===== config.mk =====
export PLATFORM = asap7
export DESIGN_NAME = imem_fetch_unit
export DESIGN_NICKNAME = d
export VERILOG_FILES = /design/src/rtl/imem_fetch_unit_pkg.sv /design/src/rtl/imem_fetch_unit_fifo.sv /design/src/rtl/imem_fetch_unit.sv
export SDC_FILE = /design/constraint.sdc
export NUM_CORES = 1
export LEC_CHECK = 0
export ABC_AREA = 0
export BUFFER_PORTS_ARGS = -buffer_cell BUFx4_ASAP7_75t_R
export CORE_MARGIN = 1
export CORE_UTILIZATION = 55
export CORNER = BC
export CTS_CLUSTER_DIAMETER = 8
export DETAILED_ROUTE_END_ITERATION = 8
export GPL_ROUTABILITY_DRIVEN = 0
export HOLD_SLACK_MARGIN = 5.0
export PLACE_DENSITY = 0.81
export SKIP_LAST_GASP = 1
export SYNTH_ARGS = -nofsm -noshare
export SYNTH_HDL_FRONTEND = slang
export SYNTH_SLANG_ARGS = --single-unit
export TNS_END_PERCENT = 50

===== constraint.sdc =====
# times in ps, capacitances in fF
create_clock -name clk -period 260 [get_ports clk]
set_input_delay 13 -clock clk [delete_from_list [all_inputs] [get_ports clk]]
set_output_delay 13 -clock clk [all_outputs]
set_load 10 [all_outputs]

===== src/rtl/imem_fetch_unit_pkg.sv =====
// Shared types and constants for the instruction fetch unit and its memory.
package imem_fetch_unit_pkg;

    localparam int INST_W            = 32;
    localparam int ADDR_W            = 32;
    localparam int MEM_BYTES_DEFAULT = 512;

    typedef enum logic [1:0] {
        ST_IDLE,
        ST_FETCH,
        ST_FAULT
    } fetch_state_e;

    // One buffered fetch: the address it came from and the word read there.
    typedef struct packed {
        logic [ADDR_W-1:0] pc;
        logic [INST_W-1:0] inst;
    } fetch_entry_t;

    // A fetch address is usable only when word aligned and the whole word
    // lies inside the memory.
    function automatic logic fetch_addr_legal(input logic [ADDR_W-1:0] addr,
                                              input int unsigned       mem_bytes);
        logic [ADDR_W-1:0] last_word;
        last_word = ADDR_W'(mem_bytes - 4);
        return (addr[1:0] == 2'b00) && (addr <= last_word);
    endfunction

endpackage


===== src/rtl/imem_fetch_unit_fifo.sv =====
// Small synchronous FIFO of {pc, inst}; accepts push and pop in the same
// cycle even when full, and flush empties it regardless of push/pop.
module fetch_fifo
    import imem_fetch_unit_pkg::*;
#(
    parameter int DEPTH = 2
) (
    input  logic                     clk,
    input  logic                     rst,
    input  logic                     push,
    input  logic                     pop,
    input  logic                     flush,
    input  fetch_entry_t             wr_entry,
    output logic [$clog2(DEPTH):0]   count,
    output logic                     head_valid,
    output fetch_entry_t             head
);

    localparam int PTR_W = $clog2(DEPTH);
    localparam logic [PTR_W:0] FULL_CNT = (PTR_W+1)'(DEPTH);

    fetch_entry_t     mem_q [DEPTH];
    logic [PTR_W-1:0] rd_ptr_q, rd_ptr_d;
    logic [PTR_W-1:0] wr_ptr_q, wr_ptr_d;
    logic [PTR_W:0]   count_q, count_d;
    logic             do_push, do_pop;

    // Pointer and occupancy update; flush wins over everything else.
    always_comb begin
        do_pop   = pop && (count_q != '0);
        do_push  = push && ((count_q < FULL_CNT) || do_pop);
        rd_ptr_d = rd_ptr_q;
        wr_ptr_d = wr_ptr_q;
        count_d  = count_q;
        if (flush) begin
            rd_ptr_d = '0;
            wr_ptr_d = '0;
            count_d  = '0;
        end else begin
            if (do_push) wr_ptr_d = wr_ptr_q + PTR_W'(1);
            if (do_pop)  rd_ptr_d = rd_ptr_q + PTR_W'(1);
            case ({do_push, do_pop})
                2'b10:   count_d = count_q + (PTR_W+1)'(1);
                2'b01:   count_d = count_q - (PTR_W+1)'(1);
                default: count_d = count_q;
            endcase
        end
    end

    // Control state registers.
    always_ff @(posedge clk) begin
        if (rst) begin
            rd_ptr_q <= '0;
            wr_ptr_q <= '0;
            count_q  <= '0;
        end else begin
            rd_ptr_q <= rd_ptr_d;
            wr_ptr_q <= wr_ptr_d;
            count_q  <= count_d;
        end
    end

    // Storage needs no reset: the head is masked whenever the FIFO is empty.
    always_ff @(posedge clk) begin
        if (do_push && !flush) mem_q[wr_ptr_q] <= wr_entry;
    end

    assign count      = count_q;
    assign head_valid = (count_q != '0);
    assign head       = head_valid ? mem_q[rd_ptr_q] : '0;

endmodule


===== src/rtl/imem_fetch_unit.sv =====
// Instruction fetch sequencer: owns the pc, reads one word per cycle from a
// combinational-read memory, buffers words for decode, handles redirects and
// flags illegal fetch addresses.
module imem_fetch_unit
    import imem_fetch_unit_pkg::*;
#(
    parameter logic [ADDR_W-1:0] RESET_PC   = 32'h0000_0000,
    parameter int                MEM_BYTES  = MEM_BYTES_DEFAULT,
    parameter int                FIFO_DEPTH = 2
) (
    input  logic              clk,
    input  logic              rst,
    input  logic              start,
    output logic [ADDR_W-1:0] imem_addr,
    input  logic [INST_W-1:0] imem_data,
    input  logic              redirect_valid,
    input  logic [ADDR_W-1:0] redirect_pc,
    output logic              inst_valid,
    input  logic              inst_ready,
    output logic [INST_W-1:0] inst,
    output logic [ADDR_W-1:0] inst_pc,
    output logic              fault,
    output logic [ADDR_W-1:0] fault_pc,
    output logic              busy
);

    localparam int CNT_W = $clog2(FIFO_DEPTH) + 1;
    localparam logic [CNT_W-1:0] FULL_CNT = CNT_W'(FIFO_DEPTH);

    fetch_state_e      state_q, state_d;
    logic [ADDR_W-1:0] pc_q, pc_d;
    logic              fault_q, fault_d;
    logic [ADDR_W-1:0] fault_pc_q, fault_pc_d;

    logic              push, pop, flush, slot_free;
    logic [CNT_W-1:0]  count;
    logic              head_valid;
    fetch_entry_t      head, wr_entry;

    assign pop       = head_valid && inst_ready;
    assign slot_free = (count < FULL_CNT) || pop;
    assign wr_entry  = '{pc: pc_q, inst: imem_data};

    // Next-state, pc and fault logic; redirect outranks start and the check.
    always_comb begin
        state_d    = state_q;
        pc_d       = pc_q;
        fault_d    = fault_q;
        fault_pc_d = fault_pc_q;
        push       = 1'b0;
        flush      = 1'b0;
        if (state_q != ST_IDLE && redirect_valid) begin
            flush   = 1'b1;
            pc_d    = redirect_pc;
            fault_d = 1'b0;
            state_d = ST_FETCH;
        end else begin
            case (state_q)
                ST_IDLE: begin
                    if (start) begin
                        state_d = ST_FETCH;
                        pc_d    = RESET_PC;
                    end
                end
                ST_FETCH: begin
                    if (slot_free) begin
                        if (fetch_addr_legal(pc_q, MEM_BYTES)) begin
                            push = 1'b1;
                            pc_d = pc_q + ADDR_W'(4);
                        end else begin
                            fault_d    = 1'b1;
                            fault_pc_d = pc_q;
                            state_d    = ST_FAULT;
                        end
                    end
                end
                ST_FAULT: ;
                default:  state_d = ST_IDLE;
            endcase
        end
    end

    // Sequencer state registers.
    always_ff @(posedge clk) begin
        if (rst) begin
            state_q    <= ST_IDLE;
            pc_q       <= RESET_PC;
            fault_q    <= 1'b0;
            fault_pc_q <= '0;
        end else begin
            state_q    <= state_d;
            pc_q       <= pc_d;
            fault_q    <= fault_d;
            fault_pc_q <= fault_pc_d;
        end
    end

    fetch_fifo #(.DEPTH(FIFO_DEPTH)) u_fifo (
        .clk        (clk),
        .rst        (rst),
        .push       (push),
        .pop        (pop),
        .flush      (flush),
        .wr_entry   (wr_entry),
        .count      (count),
        .head_valid (head_valid),
        .head       (head)
    );

    assign imem_addr  = pc_q;
    assign inst_valid = head_valid;
    assign inst       = head.inst;
    assign inst_pc    = head.pc;
    assign fault      = fault_q;
    assign fault_pc   = fault_pc_q;
    assign busy       = (state_q != ST_IDLE);

endmodule


==> results list, run 1 <==
* Global-route wire length before repair: 4630 um
- In this run the tightest slew margin relative to its limit is 0.387.
- In this run, post-CTS repair resized a total of 0 instances.
- Layout cell share with drive strength beyond 1: 0.543
* Post-Route Skew: 5.79 ps
* Overflow after GRT: 0
- Largest fanout on the critical path: 78
- Dividing the detail-routed wire length by the instance count gives 1.85 um.
- In the global route stage, overall resource usage came out at 0.116.
- In this run the core area contains 56 standard-cell rows.
- CTS Sinks: 200
- Of the total synthesized cell area, the portion taken by AND, OR, NAND and NOR gates is 0.233.
* Wire length on M3: 1470 um
- Ratio of final minimum period to clock period: 1.12
- The final count of pins violating max slew came to 0.
- 0 antenna diodes ended up in the layout.
- Layout Area Growth over Synthesis: 35.2%
* Most common cell in the synthesized netlist: DFFHQNx1_ASAP7_75t_R
- For this design the ratio of total power to cell area is 26100 mW/mm^2.
- Synthesized-area fraction occupied by ao, oa, aoi and oai cells: 0.216
- Summed over all nets, the half-perimeter wirelength after detailed placement is 1760 um.
* Mean cell area of the mapped netlist: 0.131 um^2
- Of the total synthesized cell area, the portion taken by XOR and XNOR cells is 0.00498.
- At the pin with the least slew margin, the transition time is 196 ps.
- Setup repair after global routing could not meet its margin everywhere.
* Synth async-reset ratio: 0
- Setup violations remaining at the end of the flow were counted as 24.
- Synthesis inferred 200 register bits.
- For this block, wires on M2 add up to 1000 um.
- Using the TritonRoute via totals, the vias-per-cell ratio works out to 6.60.
- The number of clock buffers added by TritonCTS is 17.
* Largest family of logic cells by synthesized area: simple AND/OR/NAND/NOR gates
- Path type of the worst setup path: reg -> out
* Post-place setup slack: 25.8 ps
- Fill cells in the final layout number 1016.
- Of the total synthesized cell area, the portion taken by full adders, half adders and majority gates is 0.
* Clock-pin slew on the worst setup and hold paths: 14 ps
- Yosys top cell area share: 0.453
- Of the synthesized area, sequential elements account for 0.453.
* Maximum clock frequency: 3440 MHz
- Wire segments on M4 add up to 310 um in the final route.
- The worst hold path belongs to the class in -> reg.
- Most used DFF post-synth: DFFHQNx1_ASAP7_75t_R
- Top-Level Pins: 200
- The checks that failed: setup timing.
- Result of the run: finished with violations
- At the worst endpoint, the required time is 247 ps.
* Pin count of the biggest net entering global routing: 79
* Buffer levels on the longest clock path: 2
- Final Hold Violating Endpoints: 0
* Final period demand of the worst path: 291 ps
* Final net count: 1490
* Number of standard cells after synthesis: 986
* Buffer type at the clock tree root: BUFx4_ASAP7_75t_R
- Total power for the finished layout comes to 0.00454 W.
- The total area inside the core boundary comes to 230 um^2.
* Commonest cells in the synthesized netlist: 200 x DFFHQNx1_ASAP7_75t_R, 176 x NAND2x1_ASAP7_75t_R, 137 x INVx1_ASAP7_75t_R, 102 x OA211x2_ASAP7_75t_R, 93 x OA21x2_ASAP7_75t_R
- The number of nets handed over by synthesis was 1055.
- Across all layers, the routed design uses 10200 vias.
- The synthesized design spends more area on one cell type than any other, namely DFFHQNx1_ASAP7_75t_R.
* Min setup slack post-route: -31.0 ps
- Sort of element at the end of the critical path: primary output
* Reported leakage power: 120 nW
* Starting density of the core: 0.559
- The number of different library cells used by synthesis comes to 30.
- Initial DRT Pass Iterations: 4
- Height of the die: 17.3 um
- DRC violation count after routing: 0
* Die footprint: 299 um^2
- Detailed router's first-iteration violation count: 239
- Flop2flop setup slack: 7 ps
* Detailed Route WL: 2860 um
- Across the VDD grid, the largest voltage drop is 9.32 mV.
- Depth of the CTS H-tree: 4
- Via count of the first global-routing pass: 9838
* Post-synthesis instance area: 129 um^2
- TritonCTS built the clock tree.
- Data on the critical path arrives at its endpoint at 278 ps.
* Post-route ant nets: 0
* Cells taking the most area after synthesis: DFFHQNx1_ASAP7_75t_R 45%, NAND2x1_ASAP7_75t_R 12%, OA211x2_ASAP7_75t_R 9.2%
* Insertion delay of the later-clocked pin in the worst-skew pair: 65 ps
- Number of buffers inserted by port buffering: 199
- Critical Path Start Type: flip-flop
- Maxcap violations: 0
- From left edge to right edge, the die measures 17.3 um.
- For this run, the number of Yosys warnings is 1.
-- what timing repair did --
item	4_1_cts	5_1_grt
setup buffers	0	0
hold endpoints to repair	103	7
endpoints found under the setup margin	0	8
hold buffers	257	6
-- area by class of cell --
| class | count | area, um^2 | area share |
|---|---|---|---|
| well taps | 112 | 3.27 | 0.0188 |
| clock buffers | 19 | 3.92 | 0.0225 |
| multi-input cells | 578 | 58.6 | 0.336 |
| repair buffers | 487 | 42.2 | 0.242 |
| clock inverters | 11 | 1.87 | 0.0107 |
| inverters | 137 | 5.99 | 0.0344 |
| flip-flops and latches | 200 | 58.3 | 0.335 |
-- cells in the final DEF (no fill, tap or decap), types with 2 or more instances in the layout --
cell type	netlist	layout
AND2x2_ASAP7_75t_R	30	30
AND3x1_ASAP7_75t_R	7	7
AND4x1_ASAP7_75t_R	11	11
AO21x1_ASAP7_75t_R	27	27
AO32x1_ASAP7_75t_R	5	5
AOI211x1_ASAP7_75t_R	4	4
AOI21x1_ASAP7_75t_R	10	10
AOI221x1_ASAP7_75t_R	6	6
BUFx10_ASAP7_75t_R	0	16
BUFx2_ASAP7_75t_R	45	263
BUFx3_ASAP7_75t_R	23	16
BUFx4_ASAP7_75t_R	0	200
BUFx6f_ASAP7_75t_R	1	9
DFFHQNx1_ASAP7_75t_R	200	199
INVx1_ASAP7_75t_R	137	137
INVx5_ASAP7_75t_R	0	6
NAND2x1_ASAP7_75t_R	176	176
NOR2x1_ASAP7_75t_R	25	25
NOR2x2_ASAP7_75t_R	21	21
OA211x2_ASAP7_75t_R	102	102
OA21x2_ASAP7_75t_R	93	93
OR2x2_ASAP7_75t_R	6	6
OR3x1_ASAP7_75t_R	39	39
OR4x1_ASAP7_75t_R	3	3
OR5x1_ASAP7_75t_R	4	2
OR5x2_ASAP7_75t_R	0	2
XNOR2x2_ASAP7_75t_R	3	3
-- worst paths after layout --
check / start / end / cells past startpoint
worst max register to register: u_fifo.count[1]$_SDFFE_PP0P_ / u_fifo.mem_q[0][18]$_DFFE_PP_ / 7
worst max-delay path: flip-flop / inst_pc[6] / 3
worst min-delay path: imem_data[31] / u_fifo.mem_q[0][31]$_DFFE_PP_ / 5
worst min register to register: fault$_SDFFE_PP0P_ / fault$_SDFFE_PP0P_ / 1
-- logic make-up after synthesis --
group | count (synthesis)
flops | 200
xor+xnor | 4
buf+inv | 208
simple gates | 324
compound gates | 250
-- critical path, cell delays in order (launching register included) --
cell                  delay (ps)
DFFHQNx3_ASAP7_75t_R          50
BUFx6f_ASAP7_75t_R            22
OA211x2_ASAP7_75t_R           56
BUFx4_ASAP7_75t_R             27
-- state kept, by name, summed over array words and instances (netlist names), named ones only --
signal and cells:
u_fifo.wr_ptr_q 1, imem_addr 32, u_fifo.count 2, fault 1, u_fifo.mem_q 128, u_fifo.rd_ptr_q 1
state_q 2, fault_pc 32
-- stage by stage --
| step | utilization | TNS [ps] | cell area, um^2 | std cells | hold WS (ps) |
|---|---|---|---|---|---|
| final | 0.756 | -533 | 174 | 1544 | 7.31 |
| after global routing | 0.756 | -0.403 | 174 | 1544 | 5.05 |
| after CTS | 0.754 | 0 | 174 | 1538 | 1.98 |
| after detailed placement | 0.648 | 0 | 149 | 1251 | 36.2 |
| after global placement | 0.648 | 0 | 149 | 1251 | 36.2 |
| after floorplan | - | 0 | 129 | 986 | 18.2 |
-- where the power goes --
group / total, W / internal [W] / leakage (nW) / switching, W
clock: 0.000933 / 0.000462 / 4.82 / 0.000471
combinational: 0.00167 / 0.000850 / 84.0 / 0.000817
sequential: 0.00194 / 0.00169 / 30.8 / 0.000253
total: 0.00454 / 0.00300 / 120 / 0.00154
-- per-layer routing --
layer,up-vias,share of wire,global-route usage
M3,655,0.51,0.247
M1,4099,-,-
M5,0,0.028,0.0279
M4,128,0.11,0.0382
M7,-,0,0
M2,5313,0.35,0.249
M6,0,0,0
No activity file was read; power rests on OpenSTA's default activity.
==> inputs of run 2 (changes only) <==
--- a/config.mk
+++ b/config.mk
@@ -15,6 +15,7 @@
 export GPL_ROUTABILITY_DRIVEN = 0
 export HOLD_SLACK_MARGIN = 5.0
 export PLACE_DENSITY = 0.81
+export RECOVER_POWER = 50
 export SKIP_LAST_GASP = 1
 export SYNTH_ARGS = -nofsm -noshare
 export SYNTH_HDL_FRONTEND = slang
==> run 2 against run 1 <==
Effect of this change: the run still ends with setup timing unresolved; routed wire length increased by 0.17%; core utilization decreased by 0.97 points; combinational power decreased by 2%; maximum frequency decreased by 0.82%; final cell count unchanged; critical path type unchanged; largest cell class unchanged.
==> results list, run 2 (same netlist as run 1, synthesis figures left out) <==
- Result of the run: finished with violations
* Violations in the final reports: setup timing
- The relative slew slack came to 0.370 (-0.0171).
- The maximum clock insertion buffer count was 2 (unchanged).
- Flop2flop setup slack: 6 ps (about the same)
- Die footprint: 299 um^2 (unchanged)
- The area of the placeable core is 230 um^2 (unchanged).
- The first-iteration detailed-routing DRC count was 221 (-7.5%).
- The startpoint identified for the worst hold timing path is imem_data[31].
* Final Hold Violating Endpoints: 0 (unchanged)
- The leftover overflow at the end of global routing was 0 (unchanged).
* CTS tree: built
* Seq. cell area: 58.3 um^2 (unchanged)
* Startpoint of the worst register-to-register path: u_fifo.count[1]$_SDFFE_PP0P_
* Data required time of the critical path: 247 ps (about the same)
- Number of buffer and inverter stages on the critical path: 2 (unchanged)
- The filler cell count came to 1070 (+5.3%).
- Peak supply drop: 9.31 mV (about the same)
- The worst clock skew on the final layout is 5.83 ps (+0.0411 ps).
- The number of vias per cell after detailed routing came to 6.59 (-0.23%).
- The path depth of the worst reg2reg path came to 7 (unchanged).
* Top-Level Pins: 200 (unchanged)
* Global-route wire length before repair: 4630 um (unchanged)
- Insertion delay of the later-clocked pin in the worst-skew pair: 65 ps (about the same)
* Initial DRT Pass Iterations: 4 (unchanged)
- Flip-flop count of the largest register, all copies and words added: 128 (unchanged)
- Post-route ant nets: 0 (unchanged)
- Critical Path Start Type: flip-flop
* Worst endpoint data arrival time: 280 ps (+2 ps)
- The actual slew at the worst max-slew pin came to 202 ps (+5.47 ps).
* Path type of the worst setup path: reg -> out
- Height of the die: 17.3 um (unchanged)
- Traced cell by cell, the critical path runs through BUFx6f -> OA211x2 -> BUFx4.
* Clock-pin slew on the worst setup and hold paths: 14 ps (about the same)
* Register with the most flip-flops: u_fifo.mem_q
- The final instance count without filler cells came to 1544 (unchanged).
- The net count reported at finish was 1490 (unchanged).
- The tree is rooted in a BUFx4_ASAP7_75t_R.
- The maximum cell stage delay along the critical path came to 56 ps (about the same).
- For hold timing, the worst endpoint is u_fifo.mem_q[0][31]$_DFFE_PP_.
- DRC violation count after routing: 0 (unchanged)
- Sort of element at the end of the critical path: primary output
- Number of buffers inserted by port buffering: 199 (unchanged)
- The period utilization is 1.13 (+0.00923).
- Depth of the CTS H-tree: 4 (unchanged)
- The number of buffers created by CTS was 17 (unchanged).
* Reported leakage power: 117 nW (-2.4%)
* Combined area of the multi-input logic cells: 58.5 um^2 (-0.12%)
- Floorplan die width: 17.3 um (unchanged)
- The number of sinks driven by the clock tree was 200 (unchanged).
* Layout cell share with drive strength beyond 1: 0.543 (-0.000698)
- R2R Path End: u_fifo.mem_q[0][17]$_DFFE_PP_
* Setup repair after global routing missed its margin: yes
- The highest net fanout along the worst path is 78 (unchanged).
- The total power divided by cell area is 26200 mW/mm^2 (+0.46%).
- ANT cells: 0 (unchanged)
- Total global-route track usage: 0.116 (unchanged)
* Cell total after placement: 1251 (unchanged)
- Cell type of the slowest stage on the worst timing path: OA211x2_ASAP7_75t_R
- The highest clock rate came to 3410 MHz (-0.82%).
* Routed via count: 10200 (-0.23%)
- HPWL reported at the end of detailed placement: 1760 um (unchanged)
- # setup viols final: 24 (unchanged)
- The path class of the tightest hold or removal check is in -> reg.
- Layout Area Growth over Synthesis: 33.5%
* Leading cell type in the layout, fill and taps excluded: BUFx2_ASAP7_75t_R
- Leaving out fill and tap cells, the most frequent cells in the layout are 333 x BUFx2_ASAP7_75t_R, 199 x DFFHQNx1_ASAP7_75t_R, 176 x NAND2x1_ASAP7_75t_R, 137 x INVx1_ASAP7_75t_R, 134 x BUFx4_ASAP7_75t_R.
- WHS Path Cells: 5 (unchanged)
- The clock period minus final worst setup slack is 293 ps (+2.40 ps).
* Maxcap violations: 0 (unchanged)
- The initial standard-cell utilization of the core came to 0.559 (unchanged).
- The worst-case setup margin in the final layout came to -33.4 ps (-2.40 ps).
* Via count of the first global-routing pass: 9838 (unchanged)
- Final TNS setup: -571 ps (-37.8 ps)
* Routed len/inst: 1.86 um (+0.17%)
- The final count of pins violating max slew is 0 (unchanged).
* Cell family contributing the most delay on the critical path: compound AO/OA/AOI/OAI gates
* Detailed Route WL: 2870 um (+0.17%)
- Pin count of the biggest net entering global routing: 79 (unchanged)
- The number of placement rows came to 56 (unchanged).
-- run 2: cell count changes in the layout (fill, tap and decap cells not counted) --
cell and delta:
AND2x2_ASAP7_75t_R +1, BUFx6f_ASAP7_75t_R -3, BUFx2_ASAP7_75t_R +70, OR5x2_ASAP7_75t_R -1, AND2x4_ASAP7_75t_R -1, BUFx3_ASAP7_75t_R -1
BUFx4_ASAP7_75t_R -66, OR5x1_ASAP7_75t_R +1
-- run 2: repair_timing --
item | CTS | global route
hold buffers | 257 | 6
endpoints found under the setup margin | 0 | 8
setup buffers | 0 | 0
hold endpoints to repair | 103 | 7
gates resized for setup | 0 | 0
-- run 2: through the flow --
step                      setup slack (ps)  cell area, um^2   util  hold slack [ps]  power (W)
after global placement                31.1              149  0.648             36.2    0.00346
final                                -33.4              172  0.747             7.21    0.00450
after detailed placement              25.8              149  0.648             36.2    0.00347
after floorplan                       47.4              129      -             18.2    0.00321
after global routing                -0.359              172  0.747             5.05    0.00461
after CTS                             7.09              174  0.754             1.98    0.00453
-- run 2: how the worst max path moves through the flow --
stage	cells after the start	slack, ps	from	endpoint
after floorplan	7	47	state_q[1]$_SDFFE_PP0P_	imem_addr[21]$_SDFFE_PP0P_
after global placement	6	31	u_fifo.count[1]$_SDFFE_PP0P_	u_fifo.mem_q[1][8]$_DFFE_PP_
after detailed placement	6	26	u_fifo.count[1]$_SDFFE_PP0P_	u_fifo.mem_q[1][11]$_DFFE_PP_
after CTS	4	7	flip-flop	inst_pc[28]
after global routing	4	-0.4	flip-flop	inst[1]
final	3	-33	flip-flop	inst_pc[6]
-- run 2: routing by layer --
metal | global-route usage | vias up | wire [um]
M7 | 0 | - | 0
M6 | 0 | 0 | 0
M5 | 0.0279 | 0 | 82
M4 | 0.0382 | 120 | 310
M3 | 0.247 | 625 | 1470
M2 | 0.249 | 5328 | 1010
M1 | - | 4099 | -
-- run 2: report_power, final --
part	internal (W)	switching, W	total, W
combinational	0.000815	0.000816	0.00163
sequential	0.00169	0.000253	0.00194
clock	0.000462	0.000471	0.000932
-- run 2: tightest hold or removal path, cell delays in order --
cell and delay (ps):
BUFx2_ASAP7_75t_R 10, BUFx2_ASAP7_75t_R 12, BUFx4_ASAP7_75t_R 17, BUFx2_ASAP7_75t_R 14, OA21x2_ASAP7_75t_R 16
-- run 2: area by class of cell --
cell class	instances	area share
Clock buffer	19	0.0228
Sequential cell	200	0.339
Tap cell	112	0.0190
Multi-Input combinational cell	578	0.340
Clock inverter	11	0.0109
Inverter	137	0.0349
Timing Repair Buffer	487	0.233
==> inputs of run 3 (changes only) <==
--- a/config.mk
+++ b/config.mk
@@ -5,7 +5,7 @@
 export SDC_FILE = /design/constraint.sdc
 export NUM_CORES = 1
 export LEC_CHECK = 0
-export ABC_AREA = 0
+export ABC_AREA = 1
 export BUFFER_PORTS_ARGS = -buffer_cell BUFx4_ASAP7_75t_R
 export CORE_MARGIN = 1
 export CORE_UTILIZATION = 55
@@ -14,7 +14,7 @@
 export DETAILED_ROUTE_END_ITERATION = 8
 export GPL_ROUTABILITY_DRIVEN = 0
 export HOLD_SLACK_MARGIN = 5.0
-export PLACE_DENSITY = 0.81
+export PLACE_DENSITY = 0.84
 export RECOVER_POWER = 50
 export SKIP_LAST_GASP = 1
 export SYNTH_ARGS = -nofsm -noshare
==> run 3 against run 2 <==
Effect of this change: the run now ends clean; clock power decreased by 1%; count of clock-buffer cells in the layout unchanged; sequential power fell by 7%; via count increased by 3.3%; setup slack gained 39 ps; final cell count is 3.8% higher; routed wire length increased by 9.0%; power shrank 8.0%; critical path type unchanged; largest power group unchanged; highest routed layer unchanged.
==> results list, run 3 <==
- The total power divided by cell area is 23600 mW/mm^2 (-9.9%).
- The number of antenna cells inserted is 0 (unchanged).
- The area share of the leading cell type in the synthesized netlist was 0.445 (-0.00771).
- Buffer levels on the longest clock path: 2 (unchanged)
- Register with the most flip-flops: u_fifo.mem_q
* Cell family contributing the most delay on the critical path: buffers and inverters
- Detailed Route WL: 3130 um (+9.0%)
- The worst register-to-register path ends at fault_pc[8]$_SDFFE_PP0P_.
* Number of buffers inserted by port buffering: 199 (unchanged)
- The library cell used most frequently in the layout, excluding fill and tap cells, is BUFx2_ASAP7_75t_R.
- Most common cell in the synthesized netlist: DFFHQNx1_ASAP7_75t_R
* Total global-route track usage: 0.125 (+0.00861)
- Clock-pin slew on the worst setup and hold paths: 15 ps (about the same)
- Share of the yosys chip area belonging to registers: 0.445 (-0.00771)
* Leading cell types in the layout, fill and taps excluded: 339 x BUFx2_ASAP7_75t_R, 198 x DFFHQNx1_ASAP7_75t_R, 168 x INVx1_ASAP7_75t_R, 153 x NAND2x1_ASAP7_75t_R, 135 x BUFx4_ASAP7_75t_R
- Maxcap violations: 0 (unchanged)
- Final Hold Violating Endpoints: 0 (unchanged)
- HPWL reported at the end of detailed placement: 1840 um (+4.5%)
- The worst hold path belongs to the class in -> reg.
- Slowest stage delay, CP: 43 ps (-14 ps)
- The final count of pins violating max slew is 0 (unchanged).
* Worst endpoint data arrival time: 241 ps (-39 ps)
- Critical path launch point: u_fifo.count[1]$_SDFFE_PP0P_
* List of cells traversed by the critical path: AND2x2 -> INVx2 -> BUFx12f -> OA211x2 -> BUFx4
- The leftover overflow at the end of global routing came to 0 (unchanged).
* Standard cell area after detailed placement: 152 um^2 (+1.6%)
* Via count of the first global-routing pass: 10200 (+3.5%)
- The relative slew slack is 0.312 (-0.0573).
- The overall power after layout came to 0.00414 W (-8.0%).
- The count of warnings emitted by yosys was 1 (unchanged).
- The die extent in x came to 17.4 um (+0.76%).
- Result of the run: finished, final reports clean
- The cell count along the critical path was 5 (+2).
- Reported leakage power: 117 nW (-0.23%)
- The final instance area came to 175 um^2 (+2.1%).
* Global-route wire length before repair: 4910 um (+6.1%)
- The number of vias per cell after detailed routing is 6.56 (-0.42%).
- The highest net fanout along the worst path is 43 (-45%).
- In this run the critical register-to-register path is launched from imem_addr[16]$_SDFFE_PP0P_.
- Flop2flop setup slack: 11 ps (+5 ps)
- Actual slew at the worst max-slew pin: 220 ps (+18.3 ps)
* Yosys cell types: 31 (+3.3%)
- Top-Level Pins: 200 (unchanged)
* Routed via count: 10500 (+3.3%)
- The post-synthesis net count was 1108 (+5.0%).
- The final design utilization is 0.754 (+0.00730).
* Maximum clock frequency: 3930 MHz (+15%)
- The number of flip-flops and latches in the synthesized netlist was 200 (unchanged).
* CTS tree: built
* Initial DRT Pass Iterations: 4 (unchanged)
* Sort of element at the end of the critical path: primary output
* Insertion delay of the later-clocked pin in the worst-skew pair: 66 ps (about the same)
- Synth async-reset ratio: 0 (unchanged)
- Layout cell share with drive strength beyond 1: 0.466 (-0.0762)
- Critical Path Start Type: flip-flop
- Starting density of the core: 0.563 (+0.00369)
* Final period demand of the worst path: 254 ps (-38.9 ps)
- Depth of the CTS H-tree: 4 (unchanged)
- DRC violation count after routing: 0 (unchanged)
- Path type of the worst setup path: reg -> out
* # setup viols final: 0 (-100%)
- Data required time of the critical path: 247 ps (about the same)
* Combined area of the multi-input logic cells: 59.1 um^2 (+1.0%)
- Filler instances: 1028 (-3.9%)
* Placeable core region: 233 um^2 (+1.1%)
- Cell count of the worst reg-to-reg path: 9 (+2)
* Layout Area Growth over Synthesis: 33.9%
- The worst clock skew on the final layout came to 6.55 ps (+0.719 ps).
- The instance count of the mapped netlist came to 1039 (+5.4%).
- Routed len/inst: 1.95 um (+5.1%)
- Following the worst setup path forward leads to its endpoint at inst[19].
- The height of the chip came to 17.4 um (+0.76%).
* Most used DFF post-synth: DFFHQNx1_ASAP7_75t_R
- Buffer type at the clock tree root: BUFx4_ASAP7_75t_R
- The first-iteration detailed-routing DRC count is 249 (+13%).
- The number of sinks driven by the clock tree came to 200 (unchanged).
- The post-synthesis instance area is 131 um^2 (+1.7%).
- The number of buffers created by CTS was 17 (unchanged).
- Summed over all instances, the cell type with the most area after synthesis is DFFHQNx1_ASAP7_75t_R.
* Commonest cells in the synthesized netlist: 200 x DFFHQNx1_ASAP7_75t_R, 168 x INVx1_ASAP7_75t_R, 153 x NAND2x1_ASAP7_75t_R, 97 x OA211x2_ASAP7_75t_R, 94 x AO21x1_ASAP7_75t_R
* Number of non-filler instances in the completed layout: 1602 (+3.8%)
- Number of buffer and inverter stages on the critical path: 3 (+1)
* Cell total after placement: 1300 (+3.9%)
* Final net count: 1546 (+3.8%)
- The sequential cell area in the final layout came to 58.4 um^2 (about the same).
* Mean cell area of the mapped netlist: 0.126 um^2 (-3.5%)
- The post-detailed-route count of antenna-violating nets was 0 (unchanged).
- Ratio of final minimum period to clock period: 0.979 (-0.150)
- Flip-flop count of the largest register, all copies and words added: 128 (unchanged)
* Die footprint: 304 um^2 (+1.5%)
- Cell type of the slowest stage on the worst timing path: DFFHQNx1_ASAP7_75t_R
- Pin count of the biggest net entering global routing: 67 (-15%)
* Peak supply drop: 8.06 mV (-13%)
* Cells taking the most area after synthesis: DFFHQNx1_ASAP7_75t_R 45%, NAND2x1_ASAP7_75t_R 10%, OA211x2_ASAP7_75t_R 8.6%
- The number of placement rows is 56 (unchanged).
-- run 3: cell type report --
| class | count | area share |
|---|---|---|
| sequential | 200 | 0.333 |
| clock inverter | 13 | 0.0150 |
| multi-input combinational | 592 | 0.337 |
| timing repair buffer | 494 | 0.234 |
| clock buffer | 19 | 0.0200 |
| tap | 112 | 0.0186 |
| inverter | 172 | 0.0433 |
-- run 3: metrics by stage --
| step | hold WS (ps) | TNS (ps) | setup slack [ps] |
|---|---|---|---|
| floorplan | 16.9 | 0 | 33.4 |
| global placement | 34.0 | 0 | 34.4 |
| detailed placement | 34.3 | 0 | 31.0 |
| CTS | 5.59 | 0 | 1.75 |
| global route | 5.98 | -4.93 | -1.88 |
| finish | 8.64 | 0 | 5.55 |
-- run 3: cells by family after synthesis --
| family | Yosys count | synth area share |
|---|---|---|
| and+or+nand+nor | 294 | 0.205 |
| buffers and inverters | 247 | 0.104 |
| AOI/OAI and AO/OA | 295 | 0.242 |
| DFF | 200 | 0.445 |
| xor gates and xnor gates | 3 | 0.00367 |
-- run 3: per-layer routing --
layer / up-vias / global-route usage / routed length [um]
M2: 5522 / 0.255 / 1050
M3: 677 / 0.272 / 1630
M6: 0 / 0 / 0
M5: 0 / 0.0328 / 100
M1: 4195 / - / -
M7: - / 0 / 0
M4: 116 / 0.0446 / 352
-- run 3: report_power, final --
group	switching (W)	internal, W
sequential	0.000185	0.00161
combinational	0.000768	0.000653
clock	0.000498	0.000423
total	0.00145	0.00269
-- run 3: worst min path at each step --
stage	from	to	depth (start not counted)
floorplan	imem_data[0]	u_fifo.mem_q[0][0]$_DFFE_PP_	2
global placement	u_fifo.mem_q[0][60]$_DFFE_PP_	u_fifo.mem_q[0][60]$_DFFE_PP_	1
detailed placement	u_fifo.mem_q[0][60]$_DFFE_PP_	u_fifo.mem_q[0][60]$_DFFE_PP_	1
CTS	imem_data[19]	u_fifo.mem_q[0][19]$_DFFE_PP_	6
global route	imem_data[19]	u_fifo.mem_q[0][19]$_DFFE_PP_	6
finish	redirect_pc[6]	imem_addr[6]$_SDFFE_PP0P_	6
-- run 3: what timing repair did --
item / 4_1_cts / 5_1_grt
endpoints found under the setup margin: 52 / 51
hold buffers: 265 / 2
gates resized for setup: 1 / 2
setup buffers: 0 / 3
hold endpoints to repair: 104 / 2
-- run 3: tightest hold or removal path: cells and delay by family --
kind            cells  cell delay [ps]
compound gates      2               22
simple gates        1                9
buf+inv             3               40
